### config.mk
export PLATFORM = ihp-sg13g2
export DESIGN_NAME = frame_handoff_ctrl
export DESIGN_NICKNAME = d
export VERILOG_FILES = /design/src/rtl/game_state_pkg.sv /design/src/rtl/frame_handoff_ctrl.sv
export SDC_FILE = /design/constraint.sdc
export NUM_CORES = 1
export LEC_CHECK = 0
export BUFFER_PORTS_ARGS = -buffer_cell sg13g2_buf_2
export CAP_MARGIN = 0
export CORE_MARGIN = 24
export CORE_UTILIZATION = 55
export DETAILED_ROUTE_END_ITERATION = 10
export GPL_TIMING_DRIVEN = 1
export HOLD_SLACK_MARGIN = 0.03
export PLACE_DENSITY = 0.88
export SYNTH_ARGS = -nofsm -noshare
export SYNTH_HDL_FRONTEND = slang
export SYNTH_SLANG_ARGS = --single-unit
export TNS_END_PERCENT = 1
### constraint.sdc
create_clock -name clk -period 1.48 [get_ports clk]
set_clock_uncertainty 0.15 [all_clocks]
set_input_delay 0.148 -clock clk [delete_from_list [all_inputs] [get_ports clk]]
set_output_delay 0.148 -clock clk [all_outputs]
set_load 0.02 [all_outputs]
### src/rtl/game_state_pkg.sv
// Frame format exchanged between the game logic and the VGA game decoder.
// The screen tiles occupy the low bits so screen[0][0] is bit 0 of the frame.
package game_state_pkg;

  typedef struct packed {
    logic [15:0]     score;
    logic [3:0][7:0] screen;
  } game_state_t;

endpackage

### src/rtl/frame_handoff_ctrl.sv
// Double-buffered frame handoff: the producer fills a pending slot, and the
// display register takes that slot only on an eligible vblank edge.
module frame_handoff_ctrl
  import game_state_pkg::*;
#(
  parameter int unsigned OVERWRITE      = 1,
  parameter int unsigned SWAP_DIVIDE    = 1,
  parameter int unsigned DROP_CNT_BITS  = 8,
  parameter int unsigned FRAME_CNT_BITS = 16
) (
  input  logic                      clk,
  input  logic                      reset,
  input  game_state_t               game_frame,
  input  logic                      game_frame_valid,
  output logic                      game_frame_ready,
  input  logic                      VGA_new_frame_ready,
  output game_state_t               VGA_frame,
  output logic                      frame_swapped,
  output logic [FRAME_CNT_BITS-1:0] frames_shown,
  output logic [DROP_CNT_BITS-1:0]  frames_dropped
);

  typedef enum logic [0:0] {
    EMPTY   = 1'b0,
    PENDING = 1'b1
  } state_t;

  localparam logic [7:0] DIV_LAST = 8'(SWAP_DIVIDE - 32'd1);

  state_t      state_r;
  state_t      state_next_s;
  game_state_t pending_r;
  logic        vnr_r;
  logic [7:0]  div_cnt_r;
  logic        vblank_edge_s;
  logic        eligible_s;
  logic        accept_s;
  logic        swap_s;
  logic        drop_s;

  // Producer handshake: latest-wins mode never back-pressures.
  always_comb begin
    if (OVERWRITE != 32'd0) begin
      game_frame_ready = 1'b1;
    end else begin
      game_frame_ready = (state_r == EMPTY);
    end
  end

  // Event decode for the current cycle.
  always_comb begin
    vblank_edge_s = VGA_new_frame_ready & ~vnr_r;
    eligible_s    = vblank_edge_s & (div_cnt_r == DIV_LAST);
    accept_s      = game_frame_valid & game_frame_ready;
    swap_s        = eligible_s & (state_r == PENDING);
    drop_s        = accept_s & (state_r == PENDING) & ~swap_s;
  end

  // Next-state logic: an accept always leaves a frame pending.
  always_comb begin
    state_next_s = state_r;
    case (state_r)
      EMPTY: begin
        if (accept_s) begin
          state_next_s = PENDING;
        end else begin
          state_next_s = EMPTY;
        end
      end
      PENDING: begin
        if (swap_s && !accept_s) begin
          state_next_s = EMPTY;
        end else begin
          state_next_s = PENDING;
        end
      end
      default: state_next_s = EMPTY;
    endcase
  end

  // State register.
  always_ff @(posedge clk) begin
    if (reset) begin
      state_r <= EMPTY;
    end else begin
      state_r <= state_next_s;
    end
  end

  // Datapath: edge detect, divider, pending slot, display register, counters.
  // vnr_r resets high so a level already asserted out of reset is not an edge.
  always_ff @(posedge clk) begin
    if (reset) begin
      vnr_r          <= 1'b1;
      div_cnt_r      <= 8'd0;
      pending_r      <= '0;
      VGA_frame      <= '0;
      frame_swapped  <= 1'b0;
      frames_shown   <= '0;
      frames_dropped <= '0;
    end else begin
      vnr_r         <= VGA_new_frame_ready;
      frame_swapped <= swap_s;
      if (eligible_s) begin
        div_cnt_r <= 8'd0;
      end else if (vblank_edge_s) begin
        div_cnt_r <= div_cnt_r + 8'd1;
      end
      if (accept_s) begin
        pending_r <= game_frame;
      end
      if (swap_s) begin
        VGA_frame    <= pending_r;
        frames_shown <= frames_shown + FRAME_CNT_BITS'(1'b1);
      end
      if (drop_s && (frames_dropped != {DROP_CNT_BITS{1'b1}})) begin
        frames_dropped <= frames_dropped + DROP_CNT_BITS'(1'b1);
      end
    end
  end

endmodule

==> results.sh, run 1 <==
export IMPL_fin_nets=1079
export IMPL_fin_area_mm2=0.0157
export IMPL_rsz0062_at_grt="true"
export IMPL_peakVddDrop_uv=10700
export IMPL_placed_area_mm2=0.0131
export IMPL_synth_area_leaders="dfrbpq_1 59%, nand2_1 10%, a21oi_1 9.1%"
export IMPL_period_share_pct=104
export IMPL_grtUsagemetal2_pct=30.0
export IMPL_synthXorXnorAreaFrac_pct=1.34
export IMPL_slew_headroom_pct=86.2
export IMPL_insertion_delay_ns=0.37
export IMPL_p_leak_nw=354
export IMPL_yosysTopAreaCell="dfrbpq_1"
export IMPL_die_x_um=189
export IMPL_core_area_mm2=0.0191
export IMPL_path_max_fanout=8
export IMPL_stdcell_count=1028
export IMPL_port_buffers=124
export IMPL_hp_class="input pin to flip-flop"
export IMPL_synth_seq_area_share_pct=59.1
export IMPL_grt_max_degree=17
export IMPL_rr_worst_depth=7
export IMPL_r2r_setup_slack_ns=-0.05
export IMPL_syn2layout_area_growth_pct=44.4
export IMPL_worst_slack_ns=-0.0531
export IMPL_hold_violations=0
export IMPL_violations="max-fanout violations, negative setup slack"
export IMPL_avgSynthCellArea_um2=17.3
export IMPL_critPathLaunchType="flip-flop"
export IMPL_whs_ns=0.0626
export IMPL_viasPerCell=5.68
export IMPL_crit_type="flip-flop to flip-flop"
export IMPL_track_usage_pct=10.4
export IMPL_synth_area_mm2=0.0109
export IMPL_setup_tns_final_ns=-0.223
export IMPL_wirelength_um=28000
export IMPL_min_delay_start="game_frame_valid"
export IMPL_synthCells=627
export IMPL_timing_rr_end="VGA_frame[39]"
export IMPL_grt_pass1_wl_um=42100
export IMPL_via_count=5834
export IMPL_n_antenna_cell=0
export IMPL_max_clock_path_buffers=3
export IMPL_ys_top_cells_by_count="149 x nand2_1, 131 x dfrbpq_1, 109 x a21oi_1"
export IMPL_grt_pass1_vias=5713
export IMPL_wire_per_inst_um=27.3
export IMPL_drive_gt1_share_pct=20.0
export IMPL_fin_crit_ns=1.53
export IMPL_holdPathStages=4
export IMPL_worst_pin_slew_ns=0.346
export IMPL_outcome="finished with violations"
export IMPL_antenna_found_initial=0
export IMPL_power_density_mw_per_mm2=634
export IMPL_use_metal4_pct=0.831
export IMPL_slew_violations=0
export IMPL_synth_top_cell_area_share_pct=59.1
export IMPL_dieArea_mm2=0.0355
export IMPL_clkSinkCount=131
export IMPL_grt_overflow=0
export IMPL_setup_viol=10
export IMPL_grt_busiest_layer="Metal2"
export IMPL_synthSimpleGateAreaFrac_pct=22.8
export IMPL_ys_warn_count=1
export IMPL_use_metal3_pct=12.8
export IMPL_worstPathRequired_ns=1.56
export IMPL_cts_max_level=5
export IMPL_fmax_mhz=652
export IMPL_cts_tree="done"
export IMPL_crit_arrival_ns=1.62
export IMPL_endpoint_kind="flip-flop"
export IMPL_boundaryPins=126
export IMPL_cts_buffers_inserted=49
export IMPL_synth_comb_area_leader="simple AND/OR/NAND/NOR gates"
export IMPL_fillers=647
export IMPL_dpl_hpwl_um=16600
export IMPL_synth_compound_area_share_pct=10.2
export IMPL_drc=0
export IMPL_drv_fanout=1
export IMPL_drt_iter0_markers=506
export IMPL_rows=36
export IMPL_ant_nets=0
export IMPL_min_to="pending_r[17]"
export IMPL_die_h_um=189
export IMPL_start_util_pct=56.9
export IMPL_placed_cells_incl_taps=910
export IMPL_crit_path_top_delay_cell="nor4_2"
export IMPL_ys_types=30
export IMPL_cap_violations=0
export IMPL_crit_chain="nor4_2 -> nand4_1 -> buf_2 -> buf_4 -> buf_1 -> nand2_1 -> a21oi_1"
export IMPL_synthMuxAreaShare_pct=1.50
export IMPL_critPathMaxStageDelay_ns=0.29
export IMPL_gp_congestion=0.547
export IMPL_clk_pin_slew_ns=0.02
export IMPL_num_tap_cells=0
export IMPL_r2r_start="div_cnt_r[2]"
export IMPL_cts_root_buffer="buf_8"
export IMPL_firstDrtPassIters=5
export IMPL_synth_seq_cells=131
export IMPL_yosysMostFrequentCell="nand2_1"
export IMPL_synth_main_ff_cell="dfrbpq_1"
-- metrics by stage --
stage               util, %  setup slack, ns  power, mW
detailed placement     68.7           0.0431       5.26
floorplan                 -            0.121       5.14
global route           82.2           -0.122       10.2
finish                 82.2          -0.0531       9.93
global placement       68.7            0.102       5.25
CTS                    81.7          0.00762       9.86
-- per-layer routing --
layer / share of wire (%) / up-vias / wire (um)
Metal4: 7.1 / 0 / 2000
Metal3: 35 / 272 / 9820
Metal1: - / 2866 / -
Metal5: 0 / - / 0
Metal2: 58 / 2696 / 16200
-- cells in the final DEF (no fill, tap or decap) --
master / n
nor3_1: 9
nand4_1: 10
dfrbpq_1: 130
or4_1: 3
nor3_2: 1
buf_4: 2
nor4_1: 4
or3_1: 5
nand3_1: 10
tiehi: 132
o21ai_1: 12
nor4_2: 4
xnor2_1: 9
a221oi_1: 1
buf_8: 35
buf_2: 143
nand2_1: 149
and4_1: 3
mux2_1: 9
inv_1: 18
and2_1: 3
nor2_1: 22
nor2b_1: 10
and3_1: 1
and4_2: 1
dlygate4sd3_1: 59
a21oi_1: 106
dfrbpq_2: 1
buf_1: 61
nand3b_1: 4
a21oi_2: 3
buf_16: 16
or2_1: 1
xor2_1: 1
nand2b_1: 50
-- report_power, final --
part | total [mW] | internal, mW | switching, mW
combinational | 0.432 | 0.210 | 0.222
clock | 4.58 | 3.20 | 1.37
sequential | 4.93 | 4.89 | 0.0335
total | 9.93 | 8.31 | 1.63
-- sequential cells by signal (all words and copies together), names as in the netlist --
name	cells
frames_shown	16
div_cnt_r	8
vnr_r	1
frames_dropped	8
state_r	1
frame_swapped	1
pending_r	48
VGA_frame	48
-- kinds of logic (layout without fill, tap and decap cells) --
logic type	Yosys count	after routing
mux	9	9
flops	131	131
simple gates	290	290
xor+xnor	10	10
compound gates	122	122
other cells	1	132
buf+inv	64	334
-- what timing repair did --
action | CTS | global route
setup endpoints to repair | 0 | 56
hold buffers | 59 | 0
setup buffers | 0 | 8
resized for setup | 0 | 14
hold endpoints to repair | 68 | 0
-- worst max path at each step --
stage                             to  slack [ns]          from
finish                 VGA_frame[39]       -0.05  div_cnt_r[2]
global route           VGA_frame[39]       -0.12  div_cnt_r[0]
CTS                    VGA_frame[39]       0.008  div_cnt_r[1]
detailed placement     VGA_frame[40]        0.04  div_cnt_r[1]
global placement     frames_shown[5]        0.10  div_cnt_r[1]
floorplan           frames_shown[15]        0.12  div_cnt_r[0]
-- worst max-delay path: cells and delay by family, from the launching register on --
| family | cells | cell delay, ns |
|---|---|---|
| buf+inv | 3 | 0.39 |
| compound gates | 1 | 0.09 |
| simple gates | 3 | 0.58 |
| flops | 1 | 0.20 |
-- cell type report --
class	instances	area [um^2]	share of cell area, %
sequential	131	6420	40.9
multi-input combinational	431	3920	25.0
timing repair buffer	267	2780	17.7
clock buffer	49	1500	9.59
tie	132	958	6.11
inverter	15	81.6	0.521
clock inverter	3	16.3	0.104
Power figures use the tool's default switching activity.
==> run 2: changes to the inputs <==
ABC_AREA = 1   (was not set)
CORE_MARGIN = 20   (was 24)
CORE_UTILIZATION = 54   (was 55)
PLACE_DENSITY = 0.87   (was 0.88)
==> run 2 against run 1 <==
Compared with the run above:
- the flow still finishes with violations (max-fanout violations, negative setup slack)
- global-route usage up 0.36 points
- hold slack worse by 0.013 ns
- via count down 8.1%
- sequential power about the same
- power down 18%
- maximum frequency down 4.7%
- die area down 13%
- non-clock buffer count up 7
- synthesized cell count down 11%
- core utilization down 0.83 points
- highest routed layer unchanged
==> results.sh, run 2 <==
export IMPL_crit_path_top_delay_cell="dfrbpq_1"
export IMPL_yosysMostFrequentCell="dfrbpq_1"
export IMPL_violations="max-fanout violations, negative setup slack"
export IMPL_synth_seq_area_share_pct=64.6
export IMPL_hold_violations=0
export IMPL_crit_chain="nor2_2 -> nand2_2 -> nor2b_2 -> nand3_1 -> buf_1 -> nor3_2 -> nand4_1 -> buf_2 -> nor3_2 -> buf_2 -> nand2_2 -> a21oi_1"
export IMPL_ys_warn_count=1
export IMPL_min_delay_start="VGA_new_frame_ready"
export IMPL_metal4WireLength_um=1620
export IMPL_synth_compound_area_share_pct=18.4
export IMPL_final_cell_mix="140 x buf_2, 132 x tiehi, 124 x dfrbpq_1"
export IMPL_die_h_um=176
export IMPL_n_antenna_cell=0
export IMPL_synthXorXnorAreaFrac_pct=0.292
export IMPL_wire_per_inst_um=25.1
export IMPL_placed_cells_incl_taps=870
export IMPL_endpoint_kind="flip-flop"
export IMPL_hp_class="input pin to flip-flop"
export IMPL_yosysTopAreaCell="dfrbpq_1"
export IMPL_avgSynthCellArea_um2=17.7
export IMPL_synth_area_mm2=0.00994
export IMPL_firstDrtPassIters=4
export IMPL_rsz0062_at_grt="true"
export IMPL_r2r_start="div_cnt_r[7]"
export IMPL_fin_crit_ns=1.61
export IMPL_worst_pin_slew_ns=0.275
export IMPL_power_density_mw_per_mm2=558
export IMPL_crit_arrival_ns=1.76
export IMPL_clkSinkCount=131
export IMPL_rows=35
export IMPL_grt_overflow=0
export IMPL_power_switching_mw=1.36
export IMPL_dpl_hpwl_um=16100
export IMPL_wl_metal2_um=14000
export IMPL_crit_type="flip-flop to flip-flop"
export IMPL_syn2layout_area_growth_pct=46.6
export IMPL_whs_ns=0.0500
export IMPL_fmax_mhz=622
export IMPL_grt_max_degree=17
export IMPL_outcome="finished with violations"
export IMPL_power_internal_mw=6.77
export IMPL_use_metal4_pct=1.30
export IMPL_ys_top_cells_by_count="131 x dfrbpq_1, 103 x a21oi_1, 98 x o21ai_1"
export IMPL_p_leak_nw=340
export IMPL_holdPathStages=7
export IMPL_track_usage_pct=10.7
export IMPL_worstPathRequired_ns=1.63
export IMPL_cts_max_level=5
export IMPL_viasPerCell=5.45
export IMPL_boundaryPins=126
export IMPL_max_clock_path_buffers=3
export IMPL_core_area_mm2=0.0179
export IMPL_synth_main_ff_cell="dfrbpq_1"
export IMPL_slew_headroom_pct=89.0
export IMPL_ys_types=23
export IMPL_wirelength_um=24700
export IMPL_use_metal3_pct=13.3
export IMPL_seqPwrFrac_pct=61.0
export IMPL_fin_nets=1033
export IMPL_drive_gt1_share_pct=24.5
export IMPL_period_share_pct=109
export IMPL_start_util_pct=55.5
export IMPL_synth_seq_cells=131
export IMPL_cts_tree="done"
export IMPL_p_sw_share_pct=16.7
export IMPL_clk_pin_slew_ns=0.04
export IMPL_path_max_fanout=4
export IMPL_stdcell_count=984
export IMPL_synth_top_cell_area_share_pct=64.6
export IMPL_die_x_um=176
export IMPL_setup_viol=6
export IMPL_insertion_delay_ns=0.43
export IMPL_power_mw=8.13
export IMPL_clkPwrFrac_pct=32.9
export IMPL_synthCells=561
export IMPL_cts_buffers_inserted=49
export IMPL_antenna_found_initial=0
export IMPL_ant_nets=0
export IMPL_cp_startpoint="div_cnt_r[7]"
export IMPL_num_tap_cells=0
export IMPL_gp_congestion=0.556
export IMPL_rr_worst_depth=12
export IMPL_grt_pass1_wl_um=37400
export IMPL_slew_violations=0
export IMPL_peakVddDrop_uv=7540
export IMPL_cap_violations=0
export IMPL_worst_slack_ns=-0.129
export IMPL_critPathLaunchType="flip-flop"
export IMPL_drc=0
export IMPL_post_route_util_pct=81.4
export IMPL_grt_pass1_vias=5290
export IMPL_largestRegisters="VGA_frame x48, pending_r x48, frames_shown x16"
export IMPL_port_buffers=124
export IMPL_synth_comb_area_leader="compound AO/OA/AOI/OAI gates"
export IMPL_dieArea_mm2=0.0309
export IMPL_final_common_cell="buf_2"
export IMPL_via_count=5363
export IMPL_dr_wl_metal3_um=9040
export IMPL_grt_busiest_layer="Metal2"
export IMPL_synthSimpleGateAreaFrac_pct=9.88
export IMPL_grtUsagemetal2_pct=30.6
export IMPL_drv_fanout=1
export IMPL_cts_root_buffer="buf_4"
export IMPL_synth_area_leaders="dfrbpq_1 65%, a21oi_1 9.4%, o21ai_1 8.9%"
export IMPL_synthMuxAreaShare_pct=0
export IMPL_critPathMaxStageDelay_ns=0.19
export IMPL_drt_iter0_markers=260
export IMPL_combPwrFrac_pct=6.1
## run 2: final timing paths
check / endpoint / slack (ns)
worst min register to register: VGA_frame[16] / 0.13
worst min-delay path: div_cnt_r[2] / 0.05
worst max register to register: frames_shown[13] / -0.13
worst max-delay path: frames_shown[13] / -0.13
## run 2: final cells by class
class / count / area, um^2
clock inverters: 3 / 16.3
multi-input cells: 319 / 2930
flip-flops and latches: 131 / 6430
fillers: 603 / 3340
repair buffers: 274 / 2940
inverters: 74 / 423
tie cells: 132 / 958
clock buffers: 51 / 871
## run 2: power by group through the flow
| stage | clock, mW | sequential, mW | combinational [mW] |
|---|---|---|---|
| 3_5_place_dp | 0 | 5.01 | 0.374 |
| 6_report | 2.67 | 4.96 | 0.497 |
| 5_1_grt | 2.85 | 4.97 | 0.543 |
| 4_1_cts | 2.66 | 4.96 | 0.464 |
| 3_3_place_gp | 0 | 5.01 | 0.355 |
| 2_1_floorplan | 0 | 5.02 | 0.181 |
## run 2: metal layers
metal   part of all wire (%)  up-vias
Metal2                    57     2431
Metal1                     -     2692
Metal4                   6.6        0
Metal3                    37      240
Metal5                     0        -
## run 2: cells by family after synthesis
family                    after synthesis
other                                   1
buffers and inverters                 110
xor gates and xnor gates                2
DFF                                   131
AOI/OAI and AO/OA                     201
and+or+nand+nor                       116
## run 2: stage by stage
| stage | TNS, ns | setup WS [ns] | area [um^2] |
|---|---|---|---|
| after floorplan | -0.0433 | -0.0433 | 10900 |
| after global placement | -0.0405 | -0.0129 | 12600 |
| after detailed placement | -1.64 | -0.165 | 12600 |
| after CTS | -0.000488 | -0.000488 | 14500 |
| after global routing | -1.64 | -0.252 | 14600 |
| final | -0.572 | -0.129 | 14600 |
## run 2: timing repair
action | CTS | global route
setup endpoints to repair | 25 | 41
gates resized for setup | 14 | 20
pin swaps | 7 | 2
hold endpoints to repair | 73 | 0
hold buffers | 53 | 0
setup buffers | 6 | 1
## run 2: critical path, delay by kind of cell (launching register included)
family,cells,cell delay (ns)
simple gates,8,0.69
flops,1,0.19
compound gates,1,0.08
buf+inv,3,0.36
==> run 3: changes to the inputs <==
CORE_UTILIZATION = 49   (was 54)
PLACE_DENSITY = 0.84   (was 0.87)
clock period = 1.4 ns   (was 1.48 ns; I/O delays follow)
==> run 3 against run 2 <==
Compared with the run above:
- count of clock-buffer cells in the layout fell by 2
- hold slack improved by 0.054 ns
- via count rose by 1.7%
- final area rose by 5.4%
- the flow still finishes with violations (max-fanout violations, negative setup slack)
==> results.sh, run 3 (synthesis results as in run 2) <==
export IMPL_cpMostUsedCell="nand2_2"
export IMPL_grt_max_degree=17
export IMPL_worst_slack_ns=-0.271
export IMPL_wirelength_um=26100
export IMPL_via_count=5456
export IMPL_cts_tree="done"
export IMPL_fin_crit_ns=1.67
export IMPL_port_buffers=124
export IMPL_cap_violations=0
export IMPL_crit_chain="inv_1 -> nand2_2 -> nor2_2 -> nand3_1 -> nor3_2 -> nand4_1 -> nor3_2 -> buf_1 -> buf_2 -> nand2_2 -> nand2_2 -> a21oi_1"
export IMPL_critPathTopFamily="simple AND/OR/NAND/NOR gates"
export IMPL_crit_path_top_delay_cell="nor3_2"
export IMPL_grt_pass1_wl_um=39300
export IMPL_violations="max-fanout violations, negative setup slack"
export IMPL_setup_viol=37
export IMPL_endpoint_kind="flip-flop"
export IMPL_final_common_cell="buf_2"
export IMPL_critPathMaxStageDelay_ns=0.19
export IMPL_start_util_pct=51.4
export IMPL_insertion_delay_ns=0.36
export IMPL_syn2layout_area_growth_pct=54.5
export IMPL_peakVddDrop_uv=11900
export IMPL_critPathLaunchType="flip-flop"
export IMPL_path_max_fanout=3
export IMPL_n_antenna_cell=0
export IMPL_setup_tns_final_ns=-2.48
export IMPL_slew_headroom_pct=90.1
export IMPL_gp_congestion=0.558
export IMPL_slew_violations=0
export IMPL_drc=0
export IMPL_dpl_hpwl_um=15500
export IMPL_worstPathRequired_ns=1.49
export IMPL_boundaryPins=126
export IMPL_worst_pin_slew_ns=0.248
export IMPL_max_clock_path_buffers=3
export IMPL_antenna_found_initial=0
export IMPL_hold_violations=0
export IMPL_cts_max_level=5
export IMPL_drt_iter0_markers=442
export IMPL_outcome="finished with violations"
export IMPL_fin_nets=1046
export IMPL_drive_gt1_share_pct=24.3
export IMPL_clkSinkCount=131
export IMPL_path_buf_inv=3
export IMPL_grt_overflow=0
export IMPL_num_tap_cells=0
export IMPL_wire_per_inst_um=26.3
export IMPL_power_mw=10.6
export IMPL_clk_pin_slew_ns=0.03
export IMPL_dr_wl_metal3_um=10200
export IMPL_firstDrtPassIters=4
export IMPL_die_x_um=182
export IMPL_crit_arrival_ns=1.76
export IMPL_core_area_mm2=0.0193
export IMPL_dp_slack_ns=-0.178
export IMPL_dieArea_mm2=0.0333
export IMPL_ant_nets=0
export IMPL_viasPerCell=5.48
export IMPL_drv_fanout=1
export IMPL_final_cell_mix="133 x buf_2, 132 x tiehi, 126 x dfrbpq_1"
export IMPL_cts_root_buffer="buf_8"
export IMPL_fmax_mhz=598
export IMPL_die_h_um=182
export IMPL_power_density_mw_per_mm2=691
export IMPL_wl_metal2_um=14500
export IMPL_metal4WireLength_um=1410
export IMPL_period_share_pct=119
export IMPL_cts_buffers_inserted=49
export IMPL_rows=36
export IMPL_post_route_util_pct=79.4
export IMPL_placed_area_mm2=0.0127
export IMPL_grt_pass1_vias=5441
export IMPL_largestRegisters="VGA_frame x48, pending_r x48, frames_shown x16"
export IMPL_rsz0062_at_grt="true"
export IMPL_hp_class="input pin to flip-flop"
export IMPL_p_leak_nw=402
export IMPL_crit_type="flip-flop to flip-flop"
export IMPL_track_usage_pct=10.5
export IMPL_fin_area_mm2=0.0153
[run 3: changes by cell type in the layout (fill, tap and decap cells not counted), moves of 2 or more]
| cell | previous run | this run |
|---|---|---|
| buf_1 | 69 | 81 |
| buf_2 | 140 | 133 |
| buf_8 | 29 | 47 |
| dfrbpq_2 | 7 | 5 |
| buf_16 | 0 | 16 |
| nand2_2 | 7 | 12 |
| buf_4 | 34 | 5 |
| nand2_1 | 16 | 11 |
| dfrbpq_1 | 124 | 126 |
[run 3: repair_timing]
item / in CTS / in global routing
endpoints found under the setup margin: 56 / 68
setup buffers: 5 / 4
gates resized for setup: 15 / 22
cloned: 0 / 0
pin swaps: 7 / 9
endpoints found under the hold margin: 71 / 0
hold buffers: 54 / 0
[run 3: stage by stage]
stage	instances	hold WS, ns
floorplan	692	0.0731
global placement	878	0.125
detailed placement	880	0.129
CTS	991	0.101
global route	995	0.119
finish	995	0.104
[run 3: worst min-delay path, stage by stage]
cell and delay [ns]:
buf_2 0.06, inv_1 0.16, buf_8 0.14, o21ai_1 0.04, a21oi_1 0.03
[run 3: metal layers]
layer | vias to the layer above | share of wire [%] | global-route usage, %
Metal1 | 2704 | - | -
Metal2 | 2505 | 55 | 28.3
Metal3 | 245 | 39 | 14.8
Metal4 | 2 | 5.4 | 0.512
Metal5 | - | 0.034 | 0
[run 3: power breakdown]
group / internal [mW] / switching, mW
combinational: 0.234 / 0.306
sequential: 5.23 / 0.0358
clock: 3.39 / 1.42
total: 8.85 / 1.76
[run 3: layout make-up]
type,instances,area (um^2)
Clock buffer,49,1500
Multi-Input combinational cell,319,2940
Inverter,74,425
Sequential cell,131,6430
Clock inverter,3,16.3
Fill cell,678,3980
Tie cell,132,958
Timing Repair Buffer,287,3080
[run 3: path summary, 6_finish.rpt]
check	startpoint	to	slack, ns	cells after the start
worst max-delay path	div_cnt_r[4]	frames_shown[13]	-0.27	12
worst min-delay path	reset	pending_r[23]	0.10	5
worst min register to register	pending_r[29]	VGA_frame[29]	0.14	2
worst max register to register	div_cnt_r[4]	frames_shown[13]	-0.27	12
